`src/rtl/forward_history_buffer.sv`:
```
// Forwarding history for the EXE stage: a 3-deep producer-result shift history with ready bits,
// operand muxes driven by forwarding select codes, late load-data fill, and load-use stall detection.
module forward_history_buffer #(
  parameter int unsigned WIDTH = 32
) (
  input  logic             CLK,
  input  logic             RESET,
  input  logic             Advance,
  input  logic             Flush,
  input  logic             New_Valid,
  input  logic             New_Is_Load,
  input  logic [WIDTH-1:0] New_Result,
  input  logic             Load_Fill_Valid,
  input  logic [WIDTH-1:0] Load_Fill_Data,
  input  logic [1:0]       EXE_A_Select,
  input  logic [1:0]       EXE_B_Select,
  input  logic [1:0]       MEM_Data_select,
  input  logic [1:0]       Branch_JR_select_A,
  input  logic [1:0]       Branch_JR_select_B,
  input  logic             Use_Branch,
  input  logic             Store,
  input  logic [WIDTH-1:0] RegFile_A,
  input  logic [WIDTH-1:0] RegFile_B,
  input  logic [WIDTH-1:0] RegFile_Store,
  output logic [WIDTH-1:0] Fwd_A,
  output logic [WIDTH-1:0] Fwd_B,
  output logic [WIDTH-1:0] Fwd_Store,
  output logic [WIDTH-1:0] Fwd_Branch_A,
  output logic [WIDTH-1:0] Fwd_Branch_B,
  output logic             Stall,
  output logic [1:0]       Pending_Loads
);

  localparam int unsigned DEPTH = 3;

  // Index 0 = H1 (PC-4), 1 = H2 (PC-8), 2 = H3 (PC-12)
  logic [WIDTH-1:0] h_data [DEPTH];
  logic [DEPTH-1:0] h_rdy;
  logic [WIDTH-1:0] n_data [DEPTH];
  logic [DEPTH-1:0] n_rdy;
  logic             stall_c;
  logic             shift_c;
  logic [1:0]       n_pending;

  // Select 0 picks the default; 1..3 pick H1..H3
  function automatic logic [WIDTH-1:0] pick(
    input logic [1:0]       sel,
    input logic [WIDTH-1:0] dflt,
    input logic [WIDTH-1:0] d1,
    input logic [WIDTH-1:0] d2,
    input logic [WIDTH-1:0] d3
  );
    logic [WIDTH-1:0] r;
    case (sel)
      2'd1:    r = d1;
      2'd2:    r = d2;
      2'd3:    r = d3;
      default: r = dflt;
    endcase
    return r;
  endfunction

  // True when a nonzero select targets an entry still waiting for load data
  function automatic logic waits(
    input logic [1:0]       sel,
    input logic [DEPTH-1:0] rdy
  );
    logic r;
    case (sel)
      2'd1:    r = !rdy[0];
      2'd2:    r = !rdy[1];
      2'd3:    r = !rdy[2];
      default: r = 1'b0;
    endcase
    return r;
  endfunction

  always_comb begin
    Fwd_A        = pick(EXE_A_Select,       RegFile_A,     h_data[0], h_data[1], h_data[2]);
    Fwd_B        = pick(EXE_B_Select,       RegFile_B,     h_data[0], h_data[1], h_data[2]);
    Fwd_Store    = pick(MEM_Data_select,    RegFile_Store, h_data[0], h_data[1], h_data[2]);
    Fwd_Branch_A = pick(Branch_JR_select_A, RegFile_A,     h_data[0], h_data[1], h_data[2]);
    Fwd_Branch_B = pick(Branch_JR_select_B, RegFile_B,     h_data[0], h_data[1], h_data[2]);
  end

  always_comb begin
    stall_c = waits(EXE_A_Select, h_rdy)
            | waits(EXE_B_Select, h_rdy)
            | (Store && waits(MEM_Data_select, h_rdy))
            | (Use_Branch && (waits(Branch_JR_select_A, h_rdy) |
                              waits(Branch_JR_select_B, h_rdy)));
    shift_c = Advance && !stall_c;
  end

  assign Stall = stall_c;

  // Next-state order: fill oldest pending, then shift, then squash H1
  always_comb begin
    for (int i = 0; i < int'(DEPTH); i++) n_data[i] = h_data[i];
    n_rdy = h_rdy;

    if (Load_Fill_Valid) begin
      if (!h_rdy[2]) begin
        n_data[2] = Load_Fill_Data;
        n_rdy[2]  = 1'b1;
      end else if (!h_rdy[1]) begin
        n_data[1] = Load_Fill_Data;
        n_rdy[1]  = 1'b1;
      end else if (!h_rdy[0]) begin
        n_data[0] = Load_Fill_Data;
        n_rdy[0]  = 1'b1;
      end
    end

    if (shift_c) begin
      n_data[2] = n_data[1];
      n_rdy[2]  = n_rdy[1];
      n_data[1] = n_data[0];
      n_rdy[1]  = n_rdy[0];
      n_data[0] = New_Valid ? New_Result : '0;
      n_rdy[0]  = !(New_Valid && New_Is_Load);
    end

    if (Flush) begin
      n_data[0] = '0;
      n_rdy[0]  = 1'b1;
    end

    n_pending = 2'(!n_rdy[0]) + 2'(!n_rdy[1]) + 2'(!n_rdy[2]);
  end

  always_ff @(posedge CLK) begin
    if (RESET) begin
      for (int i = 0; i < int'(DEPTH); i++) h_data[i] <= '0;
      h_rdy         <= '1;
      Pending_Loads <= 2'd0;
    end else begin
      for (int i = 0; i < int'(DEPTH); i++) h_data[i] <= n_data[i];
      h_rdy         <= n_rdy;
      Pending_Loads <= n_pending;
    end
  end

endmodule
```
`config.mk`:
```
export PLATFORM = ihp-sg13g2
export DESIGN_NAME = forward_history_buffer
export DESIGN_NICKNAME = d
export VERILOG_FILES = /design/src/rtl/forward_history_buffer.sv
export SDC_FILE = /design/constraint.sdc
export NUM_CORES = 1
export LEC_CHECK = 0
export BUFFER_PORTS_ARGS = -buffer_cell sg13g2_buf_2
export CORE_MARGIN = 18
export CORE_UTILIZATION = 25
export CTS_CLUSTER_SIZE = 4
export DETAILED_ROUTE_END_ITERATION = 16
export PLACE_DENSITY = 0.45
export SYNTH_ARGS = -nofsm -noshare
export SYNTH_HDL_FRONTEND = slang
export SYNTH_SLANG_ARGS = --single-unit
```
`constraint.sdc`:
```
create_clock -name CLK -period 2 [get_ports CLK]
set_clock_uncertainty 0.15 [all_clocks]
set_input_delay 0.4 -clock CLK [delete_from_list [all_inputs] [get_ports CLK]]
set_output_delay 0.4 -clock CLK [all_outputs]
set_load 0.03 [all_outputs]
```
# Word level (Yosys, flattened, before mapping)
# Memories as Yosys holds them, arrays and structs flattened.
# Cells that the tools add are included.
# totals
register_bits,5
mem_bits_rw,96
inputBits,179
out_inout_bits,163
wordCells,69
memories,1
# memory_table
memory,depth,word_bits,read_ports,rd_ports_with_merged_regs,wr,line,text
h_data,3,32,3,0,3,37,logic [WIDTH-1:0] h_data [DEPTH];
# classes
add_sub_neg,2
eq_ne,15
n_mux,30
n_bitwise,7
n_reduce_logical,12
# op_table
operator,n
32-bit one-hot mux with 3 select lines,5
32-bit 2-to-1 mux,9
96-bit 2-to-1 mux,2
64-bit 2-to-1 mux,1
2-bit equality test (second input constant),10
1-bit one-hot mux with 3 select lines,5
2-bit by 1-bit equality test with 1-bit output (second input constant),5
1-bit logical NOT,8
1-bit OR,7
3-bit 2-to-1 mux,2
1-bit 2-to-1 mux,5
1-bit logical AND,4
1-bit by 1-bit adder with 2-bit output,1
2-bit by 1-bit adder with 2-bit output,1
2-bit 2-to-1 mux,1

# Depth between registers and ports, before layout
# Gate-level depths: netlist of run 1.
# depth
word_depth,12
mapped_depth,10
mapped_depth_nobuf,7

# Least setup slack after synthesis of run 1
# OpenSTA, ideal clock, no wires.
# synth_timing
path_kind,input -> output
startpoint,input port MEM_Data_select[1]
endpoint,output port Fwd_Store[10]
arrival_time_ps,1236
t_required_ps,1450
slack_ps,214
stages,3
n_path_buf,2
path_cell_list,buf_4 > buf_1 > mux4_1
# synth_via
elab_chain_cells,2
word_cells_on_any_way,4
classes_between,3 x eq/ne; 1 x mux
# synth_lines
item,line,text
"start, declared",17,"input logic [1:0] MEM_Data_select,"
2-bit equality test or 2-bit by 1-bit equality test with 1-bit output (tied branches),54,case (sel)
32-bit one-hot mux with 3 select lines (*),54,
"end, declared",27,"output logic [WIDTH-1:0] Fwd_Store,"
# Every way passes the cells marked *; elsewhere a longest branch is shown, timed or not.

# Worst setup path after layout of run 1
# layout_timing
startpoint,input port EXE_B_Select[0]
endpoint,output port Fwd_B[12]
# layout_via
elab_chain_cells,2
word_cells_on_any_way,4
classes_between,3 x eq/ne; 1 x mux
# layout_lines
item,line,text
"start, declared",16,"input logic [1:0] EXE_B_Select,"
2-bit equality test or 2-bit by 1-bit equality test with 1-bit output (tied branches),54,
32-bit one-hot mux with 3 select lines (*),54,
"end, declared",26,"output logic [WIDTH-1:0] Fwd_B,"
# Marks and branches as above.

==> results of run 1 <==
==> power by group <==
group	switching, mW	internal, mW	total [mW]
Combinational	0.793	0.773	1.57
Sequential	0.0978	2.84	2.94
Clock	0.692	1.22	1.91
==> repair_timing <==
action                     in CTS  in global routing
setup endpoints to repair       8                  3
hold buffers                    0                  0
resized for setup               2                  2
==> how the worst min path moves through the flow <==
stage,slack (ns),depth (start not counted),end,from
final,0.12,3,h_data[0][17],New_Result[17]
after global routing,0.05,3,h_data[0][13],New_Result[13]
after CTS,0.08,3,h_data[0][25],New_Result[25]
after detailed placement,0.31,3,h_data[0][89],h_data[0][89]
after global placement,0.31,3,h_data[0][89],h_data[0][89]
after floorplan,0.28,3,h_data[0][69],h_data[0][69]
==> sequential cells by signal, indices dropped and copies added (netlist names) <==
| name | count |
|---|---|
| h_data | 96 |
| h_rdy | 3 |
| Pending_Loads | 2 |
==> per-stage QoR <==
stage | std cells | setup WS, ns | setup TNS, ns
floorplan | 891 | 0.2140 | 0
global placement | 1282 | -0.04986 | -1.054
detailed placement | 1282 | -0.05057 | -0.9523
CTS | 1310 | 0.03274 | 0
global route | 1310 | 0.002290 | 0
finish | 1310 | 0.09188 | 0
==> cells by family (layout without fill, tap and decap cells) <==
kind of cell	count (synthesis)	in the layout	share of synthesized area, %
simple gates	291	291	14.24
mux	259	259	47.99
flops	101	101	30.08
buf+inv	94	513	5.029
compound gates	44	44	2.536
other cells	1	101	0.04412
xor+xnor	1	1	0.08823
==> Yosys cell counts (all sizes together) <==
master | n | area [sq um]
a21o | 1 | 12.70
buf | 88 | 794.7
inv | 6 | 32.66
dfrbpq | 101 | 4948
and3 | 1 | 12.70
nand2 | 36 | 261.3
xor2 | 1 | 14.52
mux4 | 160 | 6096
and2 | 2 | 18.14
nor2 | 136 | 990.7
or2 | 3 | 27.22
o21ai | 5 | 45.36
a221oi | 2 | 29.03
a22oi | 2 | 21.70
mux2 | 99 | 1798
nor2b | 1 | 9.072
nand3b | 2 | 25.40
a21oi | 34 | 308.4
nor3 | 65 | 589.7
nand3 | 35 | 317.5
nand2b | 10 | 90.72
tiehi | 1 | 7.258
==> cells in the final DEF, fill, tap and decap left out <==
master,n
a221oi_1,2
a21oi_1,34
tiehi,101
xor2_1,1
and2_1,2
dfrbpq_1,101
buf_8,9
or2_1,3
o21ai_1,5
nor3_1,65
nor2_2,1
buf_4,21
mux2_1,98
a21o_1,1
nand3b_1,2
nor2_1,135
and3_1,1
buf_2,387
nand2b_1,10
nand3_1,35
a22oi_1,2
buf_16,16
mux2_2,1
nor2b_1,1
inv_1,17
buf_1,63
mux4_1,160
nand2_1,36
==> worst register-to-register path: stages, from the launching register on <==
cell,delay (ns)
dfrbpq_1,0.23
nand2b_1,0.11
o21ai_1,0.05
a221oi_1,0.20
buf_1,0.12
nand3_1,0.16
buf_4,0.14
mux2_1,0.14
nor2_2,0.09
a21o_1,0.12
==> layer usage <==
| metal | global-route usage [%] | vias to the layer above |
|---|---|---|
| Metal1 | - | 4227 |
| Metal2 | 20.17 | 3857 |
| Metal3 | 13.78 | 60 |
| Metal4 | 0 | 0 |
| Metal5 | 0 | - |
==> layout make-up <==
type | count | area (sq um) | area share, %
Inverter | 6 | 32.66 | 0.1508
Clock buffer | 17 | 749.3 | 3.461
Sequential cell | 101 | 4948 | 22.85
Clock inverter | 11 | 59.88 | 0.2765
Tie cell | 101 | 733.0 | 3.385
Timing Repair Buffer | 479 | 4462 | 20.61
Multi-Input combinational cell | 595 | 10670 | 49.27
==> flow_summary_export.csv, run 1 <==
group,metric,value,unit
critical_path,crit_path_frequent_cell,"buf_2",
finish,fin_util,33.42,%
placement,port_buffers,341,
die,core-area,64790,sq um
critical_path,crit_family,"buffers and inverters",
die,die-height,292.5,microns
grt,grt_pass1_vias,8858,
grt,grt_pass1_wl,78040,microns
critical_path,startpoint,"EXE_B_Select[0]",
critical_path,crit_arrival,1.36,ns
grt,grt.overflow.total,0,
grt,groute.usage.overall,8.333,%
drt,drcViolationCount,0,
critical_path,cp_slowest_cell,"mux4_1",
sta,timing.final.crit_period,1.908,ns
placement,place_hpwl,46460,microns
clocking,clkLatencyLatePin,0.31,ns
critical_path,ff2ff_path_depth,9,
synthesis,ys_ff_latch,101,
critical_path,slowest_delay,0.26,ns
synthesis,syn_inst,791,
critical_path,cp_max_fo,8,
drt,via_per_inst,6.217,
grt,antenna_found_initial,0,
sta,drv_fanout,1,
synthesis,yosysWarnings,2,
clocking,clk_pin_slew,0.03,ns
drt,wl_per_cell,42.46,microns
synthesis,syn_area_per_cell,20.80,sq um
drt,route.metal4.wl,349,microns
sta,tightest_slew,0.3588,ns
clocking,htree_levels,4,
finish,drive_gt1_share,33.21,%
critical_path,critPathLaunchType,"input port",
sta,finalHoldWorstSlack,0.1201,ns
finish,diodes,0,
critical_path,path_cells,"buf_2, buf_4, buf_2, mux4_1, buf_2",
critical_path,path_buf_inv,4,
drt,detail-route-antenna-nets,0,
clocking,clk_path_buf_depth,2,
sta,fin_crit_sh,95.41,%
clocking,postCtsSetupRepairBufs,0,
sta,finalSetupViolCount,0,
status,violations,"fanout limit",
job,maxCapViolations,0,
clocking,numCtsBuffers,17,
clocking,tritoncts,"built",
sta,drv_slew,0,
die,num_rows,67,
grt,grt_max_degree,17,
clocking,root_buffer,"buf_8",
finish,final_area,21650,sq um
finish,area_growth,31.62,%
drt,metal3WireLength,25490,microns
drt,drt_pass1_iterations,4,
synthesis,seq_area_frac_synth,30.08,%
power,power,6.413,mW
critical_path,r2r-start,"h_rdy[2]",
synthesis,synth_area,16450,sq um
drt,wl_metal2,29780,microns
sta,hold_violations,0,
sta,max_freq,0.5241,GHz
power,power_leakage,2813,nW
power,peakVddDrop,4767,uV
drt,drt_wl_total,55620,microns
critical_path,crit_path_end,"Fwd_B[12]",
drt,top_layer,"Metal4",
drt,initialDrtViolationCount,327,
power,power_density,296.2,nW/um^2
finish,fillers,4242,
critical_path,required,1.45,ns
critical_path,setup.worst_path.class,"in2out",
critical_path,r2r-end,"Pending_Loads[1]",
finish,fin_nets,1480,
die,die_w,292.5,microns
synthesis,yosysUniqueCellTypes,27,
placement,place_congestion,0.5603,
die,io_pins,342,
placement,place_area,20840,sq um
die,n_tap_cell,0,
critical_path,reg2reg_slack,0.36,ns
drt,vias,8144,
sta,slew_headroom,85.69,%
critical_path,cp.depth,5,
die,dieArea,85570,sq um
status,status,"finished, violations left",
critical_path,end_kind,"output port",
clocking,clock-sinks,101,
sta,rsz0062_at_grt,"false",
die,start_util,25.39,%
min_path,hp-class,"in2reg",
No activity file was read; power rests on OpenSTA's default activity.
==> run 2, diff against run 1 <==
REMOVE_ABC_BUFFERS = 1   (was default)
==> run 2 against run 1 <==
The run still ends with fanout limit unresolved. Via count decreased by 0.80%. Final cell count increased by 0.23%. Non-clock buffer count is 3 higher. Utilization is 0.073 points higher. Combinational power hardly changed. Count of clock-buffer cells in the layout unchanged. Die area stayed put. Flip-flop and latch count stayed put. Critical endpoint is now Fwd_B[2]. Largest cell class unchanged.
==> flow_summary_export.csv, run 2 (synthesized netlist as in run 1, its figures left out) <==
group,metric,value,unit
die,dieArea,85570,sq um
sta,tightest_slew,0.3752,ns
critical_path,slowest_delay,0.33,ns
clocking,clk_path_buf_depth,2,
critical_path,crit_family,"buffers and inverters",
drt,vias,8079,
finish,fin_util,33.49,%
grt,grt_pass1_wl,77830,microns
drt,drt_pass1_iterations,4,
clocking,tritoncts,"built",
sta,finalWorstSetupSlack,0.1159,ns
placement,place_ws,0.03490,ns
clocking,postCtsSetupRepairBufs,0,
finish,final_common_cell,"buf_2",
finish,fillers,4255,
grt,grt.overflow.total,0,
drt,initialDrtViolationCount,384,
sta,fin_crit_sh,94.21,%
die,n_tap_cell,0,
drt,wl_per_cell,42.12,microns
drt,drt_wl_total,55300,microns
drt,drcViolationCount,0,
finish,drive_gt1_share,32.52,%
critical_path,required,1.45,ns
power,power_leakage,2810,nW
finish,final_area,21700,sq um
grt,grtUsagemetal2,19.09,%
grt,gr-usage-metal3,14.46,%
sta,drv_slew,0,
placement,place_hpwl,46350,microns
die,die-height,292.5,microns
sta,max_freq,0.5307,GHz
grt,grt_pass1_vias,8849,
critical_path,cp_max_fo,8,
placement,place_congestion,0.5675,
critical_path,crit_path_frequent_cell,"buf_2",
finish,fin_nets,1483,
finish,largest_reg_flops,96,
power,peakVddDrop,5949,uV
clocking,numCtsBuffers,17,
die,core-area,64790,sq um
min_path,hp-class,"in2reg",
sta,rsz0062_at_grt,"false",
critical_path,setup.worst_path.class,"in2out",
grt,grt_max_degree,17,
sta,hold_violations,0,
drt,metal3WireLength,26430,microns
die,start_util,25.39,%
status,violations,"fanout limit",
drt,detail-route-antenna-nets,0,
clocking,clk_pin_slew,0.03,ns
finish,area_growth,31.91,%
die,io_pins,342,
placement,place_area,20890,sq um
finish,regMostFlops,"h_data",
grt,grt_busiest_layer,"Metal2",
sta,finalHoldWorstSlack,0.1347,ns
clocking,clock-sinks,101,
die,die_w,292.5,microns
placement,port_buffers,341,
clocking,clkLatencyLatePin,0.30,ns
power,power_density,295.2,nW/um^2
grt,gr-usage-metal4,0,%
job,maxCapViolations,0,
critical_path,critPathLaunchType,"input port",
clocking,htree_levels,4,
drt,wl_metal2,28500,microns
status,status,"finished, violations left",
finish,top_regs,"h_data x96, h_rdy x3, Pending_Loads x2",
die,num_rows,67,
grt,antenna_found_initial,0,
critical_path,path_buf_inv,4,
drt,route.metal4.wl,370,microns
sta,timing.final.crit_period,1.884,ns
sta,finalSetupViolCount,0,
critical_path,path_cells,"buf_2, buf_8, buf_1, mux4_1, buf_2",
finish,final_cell_mix,"buf_2, mux4_1, nor2_1",
critical_path,cp_slowest_cell,"mux4_1",
critical_path,end_kind,"output port",
critical_path,crit_arrival,1.33,ns
sta,drv_fanout,1,
clocking,root_buffer,"buf_8",
drt,via_per_inst,6.153,
finish,diodes,0,
grt,groute.usage.overall,8.285,%
sta,slew_headroom,85.03,%
==> run 2: changes by cell type in the layout (fill, tap and decap cells not counted) <==
| cell | before | now |
|---|---|---|
| buf_1 | 63 | 74 |
| buf_2 | 387 | 380 |
| buf_4 | 21 | 15 |
| buf_8 | 9 | 14 |
==> run 2: power breakdown <==
| group | switching (mW) | total (mW) | internal [mW] |
|---|---|---|---|
| logic | 0.796 | 1.57 | 0.774 |
| registers | 0.100 | 2.94 | 2.84 |
| clock network | 0.680 | 1.90 | 1.21 |
| total | 1.58 | 6.41 | 4.83 |
==> run 2: final timing paths <==
kind              startpoint             to  slack, ns  depth (start not counted)
max          EXE_B_Select[0]       Fwd_B[2]       0.12                          5
min           New_Result[27]  h_data[0][27]       0.13                          3
max reg2reg         h_rdy[2]  h_data[0][19]       0.39                          8
min reg2reg    h_data[0][92]  h_data[0][92]       0.32                          3
==> run 2: repair_timing <==
action,in CTS,in global routing
endpoints found under the setup margin,0,7
gates resized for setup,0,1
hold buffers,0,0
==> run 2: through the flow <==
step                power [mW]  TNS, ns  instances
finish                   6.406        0       1313
global route             6.640        0       1313
CTS                      6.460        0       1313
detailed placement       4.540        0       1285
global placement         4.537        0       1285
floorplan                3.802  -120.05        803
==> run 2: final cells by class <==
cell class	count	area, sq um	area share (%)
Tie cell	101	733.0	3.378
Multi-Input combinational cell	595	10670	49.16
Clock inverter	11	59.88	0.2759
Timing Repair Buffer	482	4509	20.78
Inverter	6	32.66	0.1505
Sequential cell	101	4948	22.80
Clock buffer	17	749.3	3.453
==> run 2: routing by layer <==
metal | vias to the layer above | part of all wire [%]
Metal5 | - | 0.0018
Metal4 | 2 | 0.67
Metal3 | 72 | 48
Metal2 | 3769 | 52
Metal1 | 4236 | -
==> run 2: worst min-delay path, stage by stage <==
cell	delay, ns
buf_2	0.06
nand3_1	0.04
a21oi_1	0.06
==> run 3, diff against run 2 <==
ABC_AREA = 1   (was default)
CTS_BUF_LIST = sg13g2_buf_4 sg13g2_buf_8 sg13g2_buf_16   (was default)
REMOVE_ABC_BUFFERS = default   (was 1)
==> run 3 against run 2 <==
Global-route usage is 2.3 points higher. Non-clock buffer count increased by 81. Critical path depth up 4. The run still ends with fanout limit unresolved. Utilization increased by 0.34 points. Hold slack improved by 0.0024 ns. Register-to-register slack worse by 0.07 ns. Die area is 2.1% lower. Flip-flop and latch count unchanged. Total power increased by 2.1%. Wire length is 26% higher. Fmax fell by 2.4%. Final cell count rose by 39%.
==> flow_summary_export.csv, run 3 <==
group,metric,value,unit
status,status,"finished, violations left",
status,violations,"fanout limit",
clocking,tritoncts,"built",
synthesis,synth-xor-area-share,0,%
drt,wl_per_cell,38.20,microns
synthesis,syn_area_per_cell,11.85,sq um
finish,final_common_cell,"buf_2",
sta,slew_headroom,80.06,%
grt,grt_pass1_vias,11610,
finish,fin_util,33.83,%
critical_path,critPathLaunchType,"input port",
critical_path,crit_arrival,1.38,ns
synthesis,synth_area_leaders,"dfrbpq_1, a22oi_1, a21oi_1",
die,die-height,289.4,microns
drt,via_per_inst,6.367,
grt,grt_pass1_wl,98070,microns
sta,max_freq,0.5182,GHz
finish,largest_reg_flops,96,
job,maxCapViolations,0,
die,dieArea,83730,sq um
clocking,postCtsSetupRepairBufs,0,
drt,initialDrtViolationCount,689,
sta,finalHoldWorstSlack,0.1372,ns
synthesis,synth_top_area_share,30.85,%
synthesis,synth_area,16050,sq um
sta,drv_slew,0,
clocking,clk_path_buf_depth,2,
critical_path,required,1.45,ns
finish,fin_nets,1998,
sta,tns,0,ns
clocking,htree_levels,4,
synthesis,yosysTopAreaCell,"dfrbpq_1",
finish,diodes,0,
sta,tightest_slew,0.4999,ns
sta,timing.final.crit_period,1.930,ns
synthesis,synth_mux_area_share,0,%
finish,area_growth,33.02,%
sta,fin_crit_sh,96.49,%
synthesis,yosys-top-cells-count,"a22oi_1, buf_1, a21oi_1, nand2_1, nor2_1",
clocking,clock-sinks,101,
finish,final_cell_mix,"buf_2, a22oi_1, nand2_1, a21oi_1, buf_1",
synthesis,synth_ff_type,"dfrbpq_1",
critical_path,end_kind,"output port",
clocking,root_buffer,"buf_8",
grt,grt.overflow.total,0,
finish,top_regs,"h_data x96, h_rdy x3, Pending_Loads x2",
synthesis,seq_area_frac_synth,30.85,%
die,num_rows,66,
synthesis,syn_inst,1354,
power,power_density,306.4,nW/um^2
clocking,clk_pin_slew,0.03,ns
critical_path,cp_max_fo,6,
clocking,numCtsBuffers,17,
die,n_tap_cell,0,
sta,drv_fanout,1,
drt,drt_pass1_iterations,4,
synthesis,yosys.area_share.simple,18.80,%
drt,drt_wl_total,69840,microns
sta,rsz0062_at_grt,"false",
clocking,post_cts_resized,0,
drt,detail-route-antenna-nets,0,
power,peakVddDrop,12660,uV
sta,hold_violations,0,
synthesis,synth_comb_area_leader,"compound AO/OA/AOI/OAI gates",
die,start_util,25.43,%
synthesis,synth_most_common_cell,"a22oi_1",
synthesis,synth-compound-area-share,37.97,%
clocking,clkLatencyLatePin,0.31,ns
finish,drive_gt1_share,25.38,%
grt,grt_max_degree,17,
die,die_w,289.4,microns
sta,finalSetupViolCount,0,
die,core-area,63110,sq um
min_path,hp-class,"in2reg",
drt,vias,11640,
synthesis,yosysUniqueCellTypes,23,
placement,port_buffers,341,
grt,antenna_found_initial,0,
placement,place_congestion,0.6157,
placement,place_hpwl,57510,microns
synthesis,yosysWarnings,2,
finish,regMostFlops,"h_data",
critical_path,setup.worst_path.class,"in2out",
grt,groute.usage.overall,10.60,%
drt,drcViolationCount,0,
clocking,hold_buffers,0,
synthesis,ys_ff_latch,101,
power,power_leakage,2688,nW
die,io_pins,342,
==> run 3: metrics by stage <==
stage          setup slack (ns)  instances  total power [mW]  instance area (sq um)
2_1_floorplan            0.4011       1454             3.862                  16770
3_3_place_gp            0.04340       1800             4.638                  20540
3_5_place_dp            0.05039       1800             4.630                  20540
4_1_cts                 0.08720       1828             6.563                  21350
5_1_grt                0.003682       1828             6.789                  21350
6_report                0.07019       1828             6.542                  21350
==> run 3: cell families (layout without fill, tap and decap cells) <==
group,count (synthesis),after routing
other,1,101
buffers and inverters,279,653
DFF,101,101
and+or+nand+nor,390,390
AOI/OAI and AO/OA,583,583
==> run 3: final cells by class <==
class,instances,area [sq um]
multi-input cells,973,9117
inverters,62,337.5
flip-flops and latches,101,4948
fillers,4431,41760
repair buffers,563,5403
tie cells,101,733.0
clock inverters,11,59.88
clock buffers,17,749.3
==> run 3: path summary, 6_finish.rpt <==
check | startpoint | end | slack (ns) | depth (start not counted)
min | New_Result[6] | h_data[0][6] | 0.14 | 3
max reg2reg | h_rdy[2] | h_data[0][17] | 0.32 | 11
min reg2reg | h_data[0][80] | h_data[0][80] | 0.26 | 2
max | EXE_B_Select[0] | Fwd_B[3] | 0.07 | 9
==> run 3: metal layers <==
layer / share of wire [%] / wire [microns] / GRT usage [%] / vias up
Metal3: 48 / 33810 / 18.51 / 391
Metal4: 4.3 / 3011 / 0.3015 / 2
Metal5: 0.0014 / 1 / 0 / -
Metal1: - / - / - / 5701
Metal2: 47 / 33010 / 24.15 / 5544
==> run 3: worst max-delay path: stages <==
cell     delay, ns
buf_2         0.07
inv_1         0.04
nand2_1       0.08
inv_1         0.12
buf_1         0.20
buf_2         0.17
a22oi_1       0.08
nand2_1       0.08
buf_2         0.13
==> run 3: where the power goes <==
group / internal [mW] / switching, mW
Combinational: 0.584 / 0.994
Clock: 1.22 / 0.707
Sequential: 2.88 / 0.159
Total: 4.68 / 1.86
